$ cat src/rtl/dmem_arbiter.sv
// Two-port data-memory arbiter: serialises word accesses into a fixed MEM_LAT-cycle window,
// acks with a one-cycle pulse and bounds port-1 starvation by STARVE_LIM consecutive port-0 wins.
module dmem_arbiter #(
    parameter int unsigned MEM_LAT    = 2,
    parameter int unsigned STARVE_LIM = 4
) (
    input  logic        clk_i,
    input  logic        start_i,
    input  logic        req0_i,
    input  logic        req1_i,
    input  logic        we0_i,
    input  logic        we1_i,
    input  logic [31:0] addr0_i,
    input  logic [31:0] addr1_i,
    input  logic [31:0] wdata0_i,
    input  logic [31:0] wdata1_i,
    output logic        ack0_o,
    output logic        ack1_o,
    output logic [31:0] rdata0_o,
    output logic [31:0] rdata1_o,
    output logic        stall_o,
    output logic        busy_o,
    output logic        mem_en_o,
    output logic        mem_we_o,
    output logic [31:0] mem_addr_o,
    output logic [31:0] mem_wdata_o,
    input  logic [31:0] mem_rdata_i
);

    localparam int unsigned CntW = (MEM_LAT > 1) ? $clog2(MEM_LAT) : 1;
    localparam int unsigned StvW = $clog2(STARVE_LIM + 1);
    localparam logic [CntW-1:0] CntInit = CntW'(MEM_LAT - 1);
    localparam logic [StvW-1:0] StvLim  = StvW'(STARVE_LIM);

    typedef enum logic [1:0] {StIdle, StBusy, StDone} state_e;

    state_e           state_q, state_d;
    logic [CntW-1:0]  cnt_q, cnt_d;
    logic [StvW-1:0]  starve_q, starve_d;
    logic             gnt_q, gnt_d;
    logic             we_q, we_d;
    logic [31:0]      addr_q, addr_d;
    logic [31:0]      wdata_q, wdata_d;
    logic [31:0]      rdata0_q, rdata0_d;
    logic [31:0]      rdata1_q, rdata1_d;
    logic             any_req;
    logic             win1;

    assign any_req = req0_i | req1_i;
    // Port 1 wins when alone, or when port 0 has used up its consecutive-grant allowance.
    assign win1    = req1_i & (~req0_i | (starve_q == StvLim));

    always_ff @(posedge clk_i or negedge start_i) begin
        if (!start_i) begin
            state_q  <= StIdle;
            cnt_q    <= '0;
            starve_q <= '0;
            gnt_q    <= 1'b0;
            we_q     <= 1'b0;
            addr_q   <= '0;
            wdata_q  <= '0;
            rdata0_q <= '0;
            rdata1_q <= '0;
        end else begin
            state_q  <= state_d;
            cnt_q    <= cnt_d;
            starve_q <= starve_d;
            gnt_q    <= gnt_d;
            we_q     <= we_d;
            addr_q   <= addr_d;
            wdata_q  <= wdata_d;
            rdata0_q <= rdata0_d;
            rdata1_q <= rdata1_d;
        end
    end

    always_comb begin
        state_d = state_q;
        unique case (state_q)
            StIdle:  if (any_req) state_d = StBusy;
            StBusy:  if (cnt_q == '0) state_d = StDone;
            StDone:  state_d = StIdle;
            default: state_d = StIdle;
        endcase
    end

    always_comb begin
        cnt_d    = cnt_q;
        starve_d = starve_q;
        gnt_d    = gnt_q;
        we_d     = we_q;
        addr_d   = addr_q;
        wdata_d  = wdata_q;
        rdata0_d = rdata0_q;
        rdata1_d = rdata1_q;
        if (state_q == StIdle && any_req) begin
            gnt_d   = win1;
            we_d    = win1 ? we1_i : we0_i;
            addr_d  = (win1 ? addr1_i : addr0_i) & 32'hFFFF_FFFC;
            wdata_d = win1 ? wdata1_i : wdata0_i;
            cnt_d   = CntInit;
            if (!win1 && req1_i) begin
                starve_d = (starve_q == StvLim) ? starve_q : starve_q + 1'b1;
            end else begin
                starve_d = '0;
            end
        end else if (state_q == StBusy) begin
            if (cnt_q != '0) begin
                cnt_d = cnt_q - 1'b1;
            end else if (!we_q) begin
                if (gnt_q) rdata1_d = mem_rdata_i;
                else       rdata0_d = mem_rdata_i;
            end
        end
    end

    always_comb begin
        mem_en_o = (state_q == StBusy);
        mem_we_o = (state_q == StBusy) && (cnt_q == '0) && we_q;
        ack0_o   = (state_q == StDone) && !gnt_q;
        ack1_o   = (state_q == StDone) && gnt_q;
        busy_o   = (state_q == StBusy) || (state_q == StDone);
    end

    assign stall_o     = req0_i & ~ack0_o;
    assign mem_addr_o  = addr_q;
    assign mem_wdata_o = wdata_q;
    assign rdata0_o    = rdata0_q;
    assign rdata1_o    = rdata1_q;

endmodule

$ cat config.mk
export PLATFORM = ihp-sg13g2
export DESIGN_NAME = dmem_arbiter
export DESIGN_NICKNAME = d
export VERILOG_FILES = /design/src/rtl/dmem_arbiter.sv
export SDC_FILE = /design/constraint.sdc
export NUM_CORES = 1
export LEC_CHECK = 0
export BUFFER_PORTS_ARGS = -buffer_cell sg13g2_buf_4
export CORE_MARGIN = 24
export CORE_UTILIZATION = 52
export DETAILED_ROUTE_END_ITERATION = 12
export GPL_TIMING_DRIVEN = 0
export PLACE_DENSITY = 0.91
export SYNTH_ARGS = -nofsm -noshare
export SYNTH_HDL_FRONTEND = slang
export SYNTH_SLANG_ARGS = --single-unit
$ cat constraint.sdc
create_clock -name clk_i -period 1.9 [get_ports clk_i]
set_clock_uncertainty 0.15 [all_clocks]
set_input_delay 0.095 -clock clk_i [delete_from_list [all_inputs] [get_ports clk_i]]
set_output_delay 0.095 -clock clk_i [all_outputs]
set_load 0.02 [all_outputs]
# Yosys cells after proc, flatten, opt, wreduce, memory -nomap -nowiden
# Index checks and enable logic that the tools add are counted.
[totals]
latch_bits = 0
ff_bits = 134
out_inout_bits = 134
mem_count = 0
elab_cells = 53
rom_bits = 0
ram_bits = 0
in_bits = 166
[classes]
magnitude_cmp = 0
div_mod_pow = 0
n_mux = 11
reduce_logical = 15
n_addsub = 2
n_shift = 0
n_eq_ne = 6
mul = 0
bitwise_logic = 10
[ops]
columns = ["op", "n"]
rows = [
  ["two-way mux 32 bit", 2],
  ["AND reduction 5 bit", 2],
  ["logical AND 1 bit", 6],
  ["two-way mux 3 bit", 2],
  ["!= test 2 bit (second input constant)", 3],
  ["inverter 1 bit", 6],
  ["two-way mux 1 bit", 4],
  ["two-way mux 2 bit", 2],
  ["one-hot mux 2 bit (2 select lines)", 1],
  ["AND reduction 2 bit", 2],
  ["adder 3 x 1 -> 3 bit (second input constant)", 1],
  ["equality test 3 bit (second input constant)", 1],
  ["bitwise AND 1 bit", 2],
  ["equality test 2 x 1 -> 1 bit (second input constant)", 1],
  ["equality test 2 bit (second input constant)", 1],
  ["zero test 1 bit", 2],
  ["zero test 2 bit", 1],
  ["OR 1 bit", 2],
  ["nonzero test 2 bit", 1],
  ["logical OR 1 bit", 1],
  ["subtractor 1 bit (second input constant)", 1],
]

# Logic depth before layout (Yosys ltp)
# Gate-level depths: netlist (run 1).
[logic_depth]
depth_word = 7
depth_mapped = 7
depth_no_buf = 4

# Worst setup path before layout (run 1)
# No wires, ideal clock.
[synth_path]
kind = "register to register"
start = "reg state_q[1]"
end = "reg rdata0_q[0] (netlist: rdata0_o[0])"
arrival_ns = 0.981
period_less_slack_ns = 1.253
n_path_buf = 2
required_ns = 1.628
setup_slack_ns = 0.647
setup_time_ns = 0.122
stages_incl_launch_ff = 6
cell_sequence = "dfrbpq_1 > nand2b_2 > buf_8 > nor4_2 > buf_8 > mux2_1"
[synth_via]
elab_chain_cells = 4
word_cells_on_any_way = 5
classes_between = "eq/ne: 1; bitwise: 1; reduce/logical: 3"
[synth_lines]
columns = ["element", "line_no", "text"]
rows = [
  ["start: declaration", "37", "state_e state_q, state_d;"],
  ["start signal: assignment", "55", "state_q <= StIdle;"],
  ["start signal: assignment", "65", "state_q <= state_d;"],
  ["zero test 2 bit", "96", "if (state_q == StIdle && any_req) begin"],
  ["logical AND 1 bit", "96", ""],
  ["inverter 1 bit (no line)", "n/a", ""],
  ["AND reduction 5 bit (no line) (*)", "n/a", ""],
  ["end signal: assignment", "72", "rdata0_q <= rdata0_d;"],
  ["end: declaration", "44", "logic [31:0] rdata0_q, rdata0_d;"],
]
# Mark *: on every way between the ends. The rest lies on a longest branch, timed or not.
# A chain may end at the register's enable or synchronous reset.

# Worst setup path in the final report (run 1)
[layout_path]
start = "reg state_q[0]"
end = "reg wdata_q[10] (netlist: mem_wdata_o[10])"
[layout_via]
elab_chain_cells = 2
[layout_lines]
columns = ["element", "line_no", "text"]
rows = [
  ["zero test 2 bit", "96", ""],
  ["logical AND 1 bit", "96", ""],
  ["end signal: assignment", "71", "wdata_q <= wdata_d;"],
  ["end: declaration", "43", "logic [31:0] wdata_q, wdata_d;"],
]
# No other way between the ends.

==> summary.md, run 1 <==
| Metric | Value |
|---|---|
| Hold_ws | 0.135 ns |
| Post-Syn Area per Cell | 20.1 µm² |
| Min Tclk post-route | 1.97 ns |
| Netlist cell types | 21 |
| First-pass detailed-route iteration total | 5 |
| Fmax | 506 MHz |
| WL per Instance | 52.9 µm |
| Max Cap Viol | 0 |
| Worst endpoint required time | 1.99 ns |
| Antenna cells | 0 |
| DIE WIDTH | 191 µm |
| Crit Path Class | flop to flop |
| Most frequent cells in the layout | buf_4, dlygate4sd3_1, dfrbpq_1 |
| I/O pin cnt | 300 |
| Antenna violations before repair | 0 |
| Register area | 0.00657 mm² |
| Pleak | 0.346 µW |
| Cell Pwr Density | 839 mW/mm² |
| Critical Path End Type | flop |
| Largest net degree at the start of global routing | 17 |
| Area of the multi-input gates | 0.00324 mm² |
| Worst rel slew slack | 0.819 |
| Initial drt markers | 1368 |
| Share of post-route cells with drive strength above 1 | 0.353 |
| Remaining DRCs | 0 |
| H-tree depth | 5 |
| Synthesized instance count | 526 |
| CTS Buf Count | 49 |
| Area growth from synthesis to layout | 84.3% |
| Post-layout total power | 16300 µW |
| Worst reg2reg endpoint | mem_wdata_o[10]$_DFFE_PN0P_ |
| Root Buffer | buf_8 |
| Final ANT Viol Nets | 0 |
| Hold Crit Class | primary input to flop |
| Routed length on Metal4 | 9970 µm |
| Final worst path period share | 1.04 |
| Full die area | 0.0363 mm² |
| Hold depth | 6 |
| Ys flop type | dfrbpq_1 |
| Register area share after synthesis | 0.621 |
| Hold_sp | req1_i |
| Setup violators final | 7 |
| Cell taking the most area after synthesis | dfrbpq_1 |
| Pins Over Slew Limit | 0 |
| Final GP Congestion | 0.629 |
| Worst Hold End | mem_wdata_o[0]$_DFFE_PN0P_ |
| CP Data Arrival Time | 2.06 ns |
| Crit start category | flop |
| TAP cells | 0 |
| DP HPWL | 26200 µm |
| Worst slew pin tran | 0.454 ns |
| Num rows | 37 |
| Initial Utilization | 0.531 |
| #FFs+latches synth | 134 |
| Synth area leaders | dfrbpq_1, mux2_1, a22oi_1 |
| Fillers | 147 |
| Core ar. | 0.0199 mm² |
| Run status | finished with violations |
| Post-synth top area share | 0.621 |
| Vias per cell | 7.63 |
| FF-to-FF setup slack | -0.07 ns |
| First-pass GRT wire length | 69100 µm |
| Worst-path maximum fanout | 8 |
| Die height | 191 µm |
| Failing checks | max-fanout violations, negative setup slack |
| Clock sink count | 134 |
| WL Metal2 | 24800 µm |
| Max-fanout violation count | 1 |
| Worst reg2reg startpoint | state_q[0]$_DFFE_PN0P_ |
| Cells on worst reg2reg path | 9 |
| Clock Tree Buf Depth | 3 |
| Util after Layout | 0.978 |
| Tot GR Track Use | 0.179 |
| Yosys warnings | 1 |
| Post-CTS setup buffers | 0 |
| CTS tree | done |
| Maximum VDD drop | 0.0143 V |
| Port Buffers | 293 |
| DRT Wirelength | 57900 µm |
| Final worst slack | -0.0747 ns |
| Overflow after GRT | 0 |
| Hold Vio Cnt, Final | 0 |
| Clk slew on worst S/H paths | 0.03 ns |
| Nets | 1255 |
| Clock latency on the worst-skew pair | 0.37 ns |
| Detailed-route via count | 8337 |
| Metal3 wire len | 22500 µm |
| Commonest non-fill, non-tap cell in the layout | buf_4 |
| Mapped Area | 0.0106 mm² |
| Vias in the first global route | 7418 |
==> logic make-up after synthesis <==
logic type      share of synthesized area
buf+inv                            0.0727
mux                                 0.114
compound gates                      0.128
simple gates                       0.0640
flops                               0.621
other cells                      0.000686
==> per-stage QoR <==
| step | cell area, µm² | setup slack, ns | instances | TNS [ns] |
|---|---|---|---|---|
| floorplan | 10600 | 0.647 | 527 | 0 |
| global placement | 14800 | 0.502 | 820 | 0 |
| detailed placement | 15300 | 0.190 | 877 | 0 |
| CTS | 19400 | 0.00492 | 1093 | 0 |
| global route | 19500 | -0.0854 | 1093 | -0.551 |
| finish | 19500 | -0.0747 | 1093 | -0.329 |
==> critical path, cell delays in order, from the launching register on <==
cell and delay [ns]:
dfrbpq_2 0.24, nor2_2 0.09, o21ai_1 0.07, buf_4 0.17
buf_2 0.11, buf_2 0.15, buf_1 0.17, buf_4 0.16
a22oi_1 0.09, dlygate4sd3_1 0.42
==> registers in the layout, indices dropped and copies added (netlist names) <==
signal       count
mem_wdata_o     32
rdata0_o        32
rdata1_o        32
mem_addr_o      30
starve_q         3
state_q          2
cnt_q            1
gnt_q            1
we_q             1
==> cells in the mapped netlist, drive strengths merged (2+ instances only) <==
cell type,instances
nand2,68
dfrbpq,134
nand2b,3
a22oi,63
o21ai,5
a21o,2
nor2,4
buf,38
inv,66
nor4,3
a21oi,66
mux2,66
nor2b,5
==> how the worst max path moves through the flow <==
stage                      startpoint  cells after the start  slack (ns)                          end
2_1_floorplan  state_q[1]$_DFFE_PN0P_                      5        0.65      rdata0_o[0]$_DFFE_PN0P_
3_3_place_gp   state_q[1]$_DFFE_PN0P_                      5        0.50      rdata1_o[9]$_DFFE_PN0P_
3_5_place_dp   state_q[1]$_DFFE_PN0P_                      6        0.19      rdata1_o[2]$_DFFE_PN0P_
4_1_cts        state_q[0]$_DFFE_PN0P_                      9       0.005  mem_wdata_o[10]$_DFFE_PN0P_
5_1_grt        state_q[0]$_DFFE_PN0P_                      9       -0.09  mem_wdata_o[10]$_DFFE_PN0P_
6_report       state_q[0]$_DFFE_PN0P_                      9       -0.07  mem_wdata_o[10]$_DFFE_PN0P_
==> timing repair <==
item / in CTS / in global routing
hold buffers: 161 / 0
setup endpoints to repair: 0 / 18
endpoints found under the hold margin: 134 / 0
gates resized for setup: 0 / 26
==> report_power, final <==
| part | internal, µW | switching [µW] |
|---|---|---|
| Combinational | 2740 | 3240 |
| Clock | 2510 | 1270 |
| Sequential | 5730 | 871 |
==> layout make-up <==
type | instances | area share
buffer | 38 | 0.0215
clock buffer | 49 | 0.0772
clock inverter | 6 | 0.00168
inverter | 66 | 0.0184
multi-input combinational | 287 | 0.166
sequential | 134 | 0.337
tie | 2 | 0.000745
timing repair buffer | 511 | 0.377
==> layer usage <==
metal | GRT usage | vias up | part of all wire
Metal1 | - | 3038 | -
Metal2 | 0.459 | 4119 | 0.43
Metal5 | 0.00338 | - | 0.0094
Metal3 | 0.256 | 1112 | 0.39
Metal4 | 0.0239 | 68 | 0.17
(Power assumes the default switching activity.)
==> run 2: changes to the inputs <==
--- a/config.mk
+++ b/config.mk
@@ -7,10 +7,11 @@
 export LEC_CHECK = 0
 export BUFFER_PORTS_ARGS = -buffer_cell sg13g2_buf_4
 export CORE_MARGIN = 24
-export CORE_UTILIZATION = 52
+export CORE_UTILIZATION = 53
+export CTS_BUF_LIST = sg13g2_buf_4
 export DETAILED_ROUTE_END_ITERATION = 12
 export GPL_TIMING_DRIVEN = 0
-export PLACE_DENSITY = 0.91
+export PLACE_DENSITY = 0.9
 export SYNTH_ARGS = -nofsm -noshare
 export SYNTH_HDL_FRONTEND = slang
 export SYNTH_SLANG_ARGS = --single-unit
==> run 2 against run 1 <==
The run still ends with max-fanout violations, negative setup slack unresolved. Cell count about the same. Flip-flop and latch count unchanged. Die area decreased by 1.4%. Non-clock buffer count increased by 1. Core utilization decreased by 0.43 points. Worst hold slack got worse by 0.0074 ns.
==> summary.md, run 2 (synthesized netlist as in run 1, its figures left out) <==
| Metric | Value |
|---|---|
| Hold_ws | 0.127 ns (was 0.135 ns) |
| Hold Crit Class | primary input to flop (unchanged) |
| CTS tree | done (unchanged) |
| H-tree depth | 5 (unchanged) |
| Pleak | 0.319 µW (was 0.346 µW) |
| Final worst slack | -0.0618 ns (was -0.0747 ns) |
| Fin area | 0.0187 mm² (was 0.0195 mm²) |
| Final worst path period share | 1.03 (was 1.04) |
| Antenna violations before repair | 0 (unchanged) |
| Worst Setup EP | mem_wdata_o[10]$_DFFE_PN0P_ (unchanged) |
| DRT Wirelength | 54300 µm (was 57900 µm) |
| Core ar. | 0.0192 mm² (was 0.0199 mm²) |
| Nets | 1256 (was 1255) |
| Post-layout total power | 14200 µW (was 16300 µW) |
| I/O pin cnt | 300 (unchanged) |
| Worst reg2reg startpoint | starve_q[2]$_DFFE_PN0P_ (was state_q[0]$_DFFE_PN0P_) |
| Cells on worst reg2reg path | 9 (unchanged) |
| Max Cap Viol | 0 (unchanged) |
| Largest net degree at the start of global routing | 17 (unchanged) |
| DP Area | 0.0153 mm² (unchanged) |
| Fmax | 510 MHz (was 506 MHz) |
| Worst-path maximum fanout | 8 (unchanged) |
| Commonest non-fill, non-tap cell in the layout | buf_4 (unchanged) |
| Critical Path End Type | flop (unchanged) |
| Clock latency on the worst-skew pair | 0.39 ns (was 0.37 ns) |
| First-pass GRT wire length | 68700 µm (was 69100 µm) |
| Tot GR Track Use | 0.178 (was 0.179) |
| CP Data Arrival Time | 2.08 ns (was 2.06 ns) |
| Vias in the first global route | 7541 (was 7418) |
| Share of post-route cells with drive strength above 1 | 0.349 (was 0.353) |
| Antenna cells | 0 (unchanged) |
| Most frequent cells in the layout | buf_4, dlygate4sd3_1, dfrbpq_1 (unchanged) |
| Worst slew pin tran | 0.507 ns (was 0.454 ns) |
| Detailed-route via count | 8030 (was 8337) |
| Num rows | 36 (was 37) |
| Worst Setup SP | starve_q[2]$_DFFE_PN0P_ (was state_q[0]$_DFFE_PN0P_) |
| Worst reg2reg endpoint | mem_wdata_o[10]$_DFFE_PN0P_ (unchanged) |
| DIE WIDTH | 189 µm (was 191 µm) |
| Min Tclk post-route | 1.96 ns (was 1.97 ns) |
| Failing checks | max-fanout violations, negative setup slack (unchanged) |
| Final ANT Viol Nets | 0 (unchanged) |
| Setup violators final | 3 (was 7) |
| Cell Pwr Density | 762 mW/mm² (was 839 mW/mm²) |
| Port Buffers | 293 (unchanged) |
| Clk slew on worst S/H paths | 0.04 ns (was 0.03 ns) |
| Worst endpoint required time | 2.02 ns (was 1.99 ns) |
| Max-fanout violation count | 1 (unchanged) |
| Hold Vio Cnt, Final | 0 (unchanged) |
| Final GP Congestion | 0.625 (was 0.629) |
| Pins Over Slew Limit | 0 (unchanged) |
| DP HPWL | 26500 µm (was 26200 µm) |
| FF-to-FF setup slack | -0.06 ns (was -0.07 ns) |
| Initial Utilization | 0.551 (was 0.531) |
| Worst rel slew slack | 0.798 (was 0.819) |
| Clock sink count | 134 (unchanged) |
| Root Buffer | buf_4 (was buf_8) |
| Clock Tree Buf Depth | 3 (unchanged) |
| Die height | 189 µm (was 191 µm) |
| Remaining DRCs | 0 (unchanged) |
| Crit Path Class | flop to flop (unchanged) |
| Crit start category | flop (unchanged) |
| Run status | finished with violations (unchanged) |
| First-pass detailed-route iteration total | 5 (unchanged) |
| Vias per cell | 7.34 (was 7.63) |
| Maximum VDD drop | 0.0116 V (was 0.0143 V) |
| Full die area | 0.0358 mm² (was 0.0363 mm²) |
| CTS Buf Count | 49 (unchanged) |
| WL per Instance | 49.7 µm (was 52.9 µm) |
| Initial drt markers | 1220 (was 1368) |
| Overflow after GRT | 0 (unchanged) |
| TAP cells | 0 (unchanged) |
| Area growth from synthesis to layout | 76.7% (was 84.3%) |
run 2: cell count changes in the layout (fill, tap and decap cells not counted), moves of 2 or more:
| cell | change |
|---|---|
| dfrbpq_2 | -3 |
| buf_8 | -33 |
| buf_2 | +2 |
| buf_16 | -16 |
| buf_4 | +46 |
| dfrbpq_1 | +3 |
run 2: routing by layer:
metal,track usage,routed length (µm),share of wire
Metal2,0.443,23700,0.44
Metal3,0.251,21500,0.40
Metal4,0.0453,8740,0.16
Metal5,0,449,0.0083
run 2: per-stage QoR:
stage | worst slack [ns] | cells | setup TNS [ns] | utilization
finish | -0.0618 | 1094 | -0.123 | 0.973
global route | -0.0900 | 1094 | -0.281 | 0.973
CTS | 0.00492 | 1094 | 0 | 0.971
detailed placement | 0.226 | 877 | 0 | 0.794
global placement | 0.524 | 820 | 0 | 0.773
floorplan | 0.647 | 527 | 0 | -
run 2: worst max-delay path, cell delays in order, from the launching register on:
cell	delay, ns
dfrbpq_1	0.24
nor2b_2	0.22
a21oi_1	0.10
buf_2	0.11
buf_2	0.15
buf_2	0.13
buf_2	0.13
nand2_1	0.08
a22oi_1	0.11
dlygate4sd3_1	0.43
run 2: worst min path at each step:
stage	slack (ns)	end	depth (start not counted)	startpoint
after floorplan	0.04	cnt_q$_DFFE_PN0P_	0	start_i
after global placement	0.11	mem_addr_o[8]$_DFFE_PN0P_	3	addr0_i[8]
after detailed placement	0.12	mem_addr_o[21]$_DFFE_PN0P_	3	addr0_i[21]
after CTS	0.09	mem_wdata_o[21]$_DFFE_PN0P_	6	req0_i
after global routing	0.09	mem_wdata_o[5]$_DFFE_PN0P_	6	req0_i
final	0.13	mem_wdata_o[9]$_DFFE_PN0P_	4	wdata0_i[9]
run 2: area by class of cell:
class | count | area, µm²
timing repair buffer | 512 | 7350
sequential | 134 | 6570
multi-input combinational | 287 | 3240
clock buffer | 49 | 711
fill | 177 | 510
buffer | 38 | 419
inverter | 66 | 359
clock inverter | 6 | 32.7
tie | 2 | 14.5
run 2: where the power goes:
group          switching, µW  internal [µW]  total, µW
Sequential               799           5700       6500
Clock                    962            954       1920
Combinational           3100           2730       5830
Total                   4860           9380      14200
run 2: repair_timing:
action,in CTS,in global routing
resized for setup,0,19
setup buffers,0,0
hold buffers,162,0
endpoints found under the setup margin,0,20
endpoints found under the hold margin,135,0
==> run 3: changes to the inputs <==
--- a/config.mk
+++ b/config.mk
@@ -8,7 +8,7 @@
 export BUFFER_PORTS_ARGS = -buffer_cell sg13g2_buf_4
 export CORE_MARGIN = 24
 export CORE_UTILIZATION = 53
-export CTS_BUF_LIST = sg13g2_buf_4
+export CTS_BUF_LIST = sg13g2_buf_2
 export DETAILED_ROUTE_END_ITERATION = 12
 export GPL_TIMING_DRIVEN = 0
 export PLACE_DENSITY = 0.9
==> constraint.sdc (replaced) <==
create_clock -name clk_i -period 1.9 [get_ports clk_i]
set_clock_uncertainty 0.15 [all_clocks]
set_input_delay 0.38 -clock clk_i [delete_from_list [all_inputs] [get_ports clk_i]]
set_output_delay 0.38 -clock clk_i [all_outputs]
set_load 0.02 [all_outputs]
==> run 3 against run 2 <==
Power is 7.3% lower. First-iteration DRC count is 13% lower. Critical path type unchanged. Critical endpoint is now mem_addr_o[7]$_DFFE_PN0P_. The flow still finishes with violations (max-fanout violations, negative setup slack). Largest power group unchanged. Setup slack better by 0.028 ns.
==> summary.md, run 3 (synthesized netlist as in run 1, its figures left out) <==
| Metric | Value |
|---|---|
| Worst slew pin tran | 0.454 ns (was 0.507 ns) |
| Crit start category | flop (unchanged) |
| Cells on worst reg2reg path | 9 (unchanged) |
| Worst reg2reg startpoint | starve_q[1]$_DFFE_PN0P_ (was starve_q[2]$_DFFE_PN0P_) |
| Overflow after GRT | 0 (unchanged) |
| Run status | finished with violations (unchanged) |
| Worst endpoint required time | 2.09 ns (was 2.02 ns) |
| Worst Setup SP | starve_q[1]$_DFFE_PN0P_ (was starve_q[2]$_DFFE_PN0P_) |
| Max Cap Viol | 0 (unchanged) |
| Port Buffers | 293 (unchanged) |
| Final GP Congestion | 0.625 (unchanged) |
| Remaining DRCs | 0 (unchanged) |
| DIE WIDTH | 189 µm (unchanged) |
| Max-fanout violation count | 1 (unchanged) |
| Slowest stage delay, CP | 0.41 ns (was 0.43 ns) |
| Min Tclk post-route | 1.93 ns (was 1.96 ns) |
| Detailed-route via count | 7584 (was 8030) |
| Largest net degree at the start of global routing | 17 (unchanged) |
| Nets | 1232 (was 1256) |
| Worst-path maximum fanout | 8 (unchanged) |
| Tot GR Track Use | 0.149 (was 0.178) |
| CP most frequent cell | buf_2 (unchanged) |
| First-pass detailed-route iteration total | 5 (unchanged) |
| Final worst slack | -0.0335 ns (was -0.0618 ns) |
| Crit Path Class | flop to flop (unchanged) |
| Antenna violations before repair | 0 (unchanged) |
| Fmax | 517 MHz (was 510 MHz) |
| DP HPWL | 26500 µm (unchanged) |
| Core ar. | 0.0192 mm² (unchanged) |
| Initial drt markers | 1059 (was 1220) |
| Worst rel slew slack | 0.819 (was 0.798) |
| Failing checks | max-fanout violations, negative setup slack (unchanged) |
| Clock Tree Buf Depth | 3 (unchanged) |
| Most frequent cells in the layout | buf_4, dlygate4sd3_1, dfrbpq_1 (unchanged) |
| CP Data Arrival Time | 2.13 ns (was 2.08 ns) |
| Slowest CP cell | dlygate4sd3_1 (unchanged) |
| Commonest non-fill, non-tap cell in the layout | buf_4 (unchanged) |
| Area growth from synthesis to layout | 70.1% (was 76.7%) |
| Hold depth | 3 (was 4) |
| Num rows | 36 (unchanged) |
| H-tree depth | 5 (unchanged) |
| Root Buffer | buf_2 (was buf_4) |
| Maximum VDD drop | 0.0101 V (was 0.0116 V) |
| Die height | 189 µm (unchanged) |
| Cells after DPL | 877 (unchanged) |
| Hold Vio Cnt, Final | 0 (unchanged) |
| CTS Buf Count | 49 (unchanged) |
| I/O pin cnt | 300 (unchanged) |
| Post-layout total power | 13200 µW (was 14200 µW) |
| Post-CTS setup buffers | 0 (unchanged) |
| Layout Cells excl Fill | 1070 (was 1094) |
| Setup violators final | 2 (was 3) |
| First-pass GRT wire length | 58000 µm (was 68700 µm) |
| Cell Pwr Density | 734 mW/mm² (was 762 mW/mm²) |
| Pins Over Slew Limit | 0 (unchanged) |
| Full die area | 0.0358 mm² (unchanged) |
| Final worst path period share | 1.02 (was 1.03) |
| Critical Path End Type | flop (unchanged) |
| DRT Wirelength | 48500 µm (was 54300 µm) |
| Clk slew on worst S/H paths | 0.09 ns (was 0.04 ns) |
| Hold_ws | 0.0259 ns (was 0.127 ns) |
| Final ANT Viol Nets | 0 (unchanged) |
| Vias in the first global route | 6719 (was 7541) |
| Worst-path cell chain | nor2b_1 > a21oi_1 > buf_2 > buf_2 > buf_1 > buf_4 > nand2_1 > a22oi_1 > dlygate4sd3_1 (was nor2b_2 > a21oi_1 > buf_2 > buf_2 > buf_2 > buf_2 > nand2_1 > a22oi_1 > dlygate4sd3_1) |
| Share of post-route cells with drive strength above 1 | 0.345 (was 0.349) |
| Util after Layout | 0.937 (was 0.973) |
| Clock latency on the worst-skew pair | 0.43 ns (was 0.39 ns) |
| Initial Utilization | 0.551 (unchanged) |
| Hold_sp | addr1_i[21] (was wdata0_i[9]) |
| WL per Instance | 45.3 µm (was 49.7 µm) |
| Hold Crit Class | primary input to flop (unchanged) |
| Antenna cells | 0 (unchanged) |
| TAP cells | 0 (unchanged) |
| Clock sink count | 134 (unchanged) |
| Pleak | 0.324 µW (was 0.319 µW) |
| Vias per cell | 7.09 (was 7.34) |
| CTS tree | done (unchanged) |
==> run 3: cell types whose count changed in the layout (fill, tap and decap cells not counted), sizes merged <==
cell         before  now
dlygate4sd3     162  138
==> run 3: cell type report <==
cell class                 count  area (µm²)
timing repair buffer         488        6930
fill                         324        1210
clock inverter                 6        32.7
buffer                        38         410
clock buffer                  49         445
multi-input combinational    287        3240
inverter                      66         359
tie                            2        14.5
sequential                   134        6560
==> run 3: report_power, final <==
| part | switching (µW) | internal, µW | total [µW] |
|---|---|---|---|
| logic | 2900 | 2520 | 5420 |
| clock network | 879 | 520 | 1400 |
| registers | 708 | 5680 | 6380 |
| total | 4490 | 8710 | 13200 |
==> run 3: timing repair <==
item,4_1_cts,5_1_grt
setup endpoints to repair,0,1
gates resized for setup,0,3
hold buffers,79,59
endpoints found under the hold margin,78,76
==> run 3: per-layer routing <==
layer / routed length, µm / vias to the layer above / track usage / share of wire
Metal1: - / 2985 / - / -
Metal2: 21500 / 3677 / 0.371 / 0.44
Metal3: 19900 / 865 / 0.226 / 0.41
Metal4: 6630 / 57 / 0.0168 / 0.14
Metal5: 466 / - / 0 / 0.0096
==> run 3: worst paths after layout <==
kind,slack (ns),endpoint
setup / recovery,-0.03,mem_addr_o[7]$_DFFE_PN0P_
hold / removal,0.03,mem_addr_o[21]$_DFFE_PN0P_
setup reg to reg,-0.03,mem_addr_o[7]$_DFFE_PN0P_
hold reg to reg,0.16,mem_wdata_o[6]$_DFFE_PN0P_
max in group asynchronous,0.73,mem_addr_o[16]$_DFFE_PN0P_
min in group asynchronous,0.16,mem_wdata_o[20]$_DFFE_PN0P_
==> run 3: critical path, delay by kind of cell, from the launching register on <==
kind	cells	cell delay, ns
flops	1	0.27
buf+inv	5	1.02
simple gates	2	0.19
compound gates	2	0.23
==> run 3: stage by stage <==
| stage | TNS, ns | setup slack (ns) | instance area [µm²] |
|---|---|---|---|
| after floorplan | 0 | 0.647 | 10600 |
| after global placement | 0 | 0.297 | 14800 |
| after detailed placement | 0 | 0.125 | 15300 |
| after CTS | 0 | 0.0179 | 17000 |
| after global routing | -0.261 | -0.0934 | 18000 |
| final | -0.0435 | -0.0335 | 18000 |
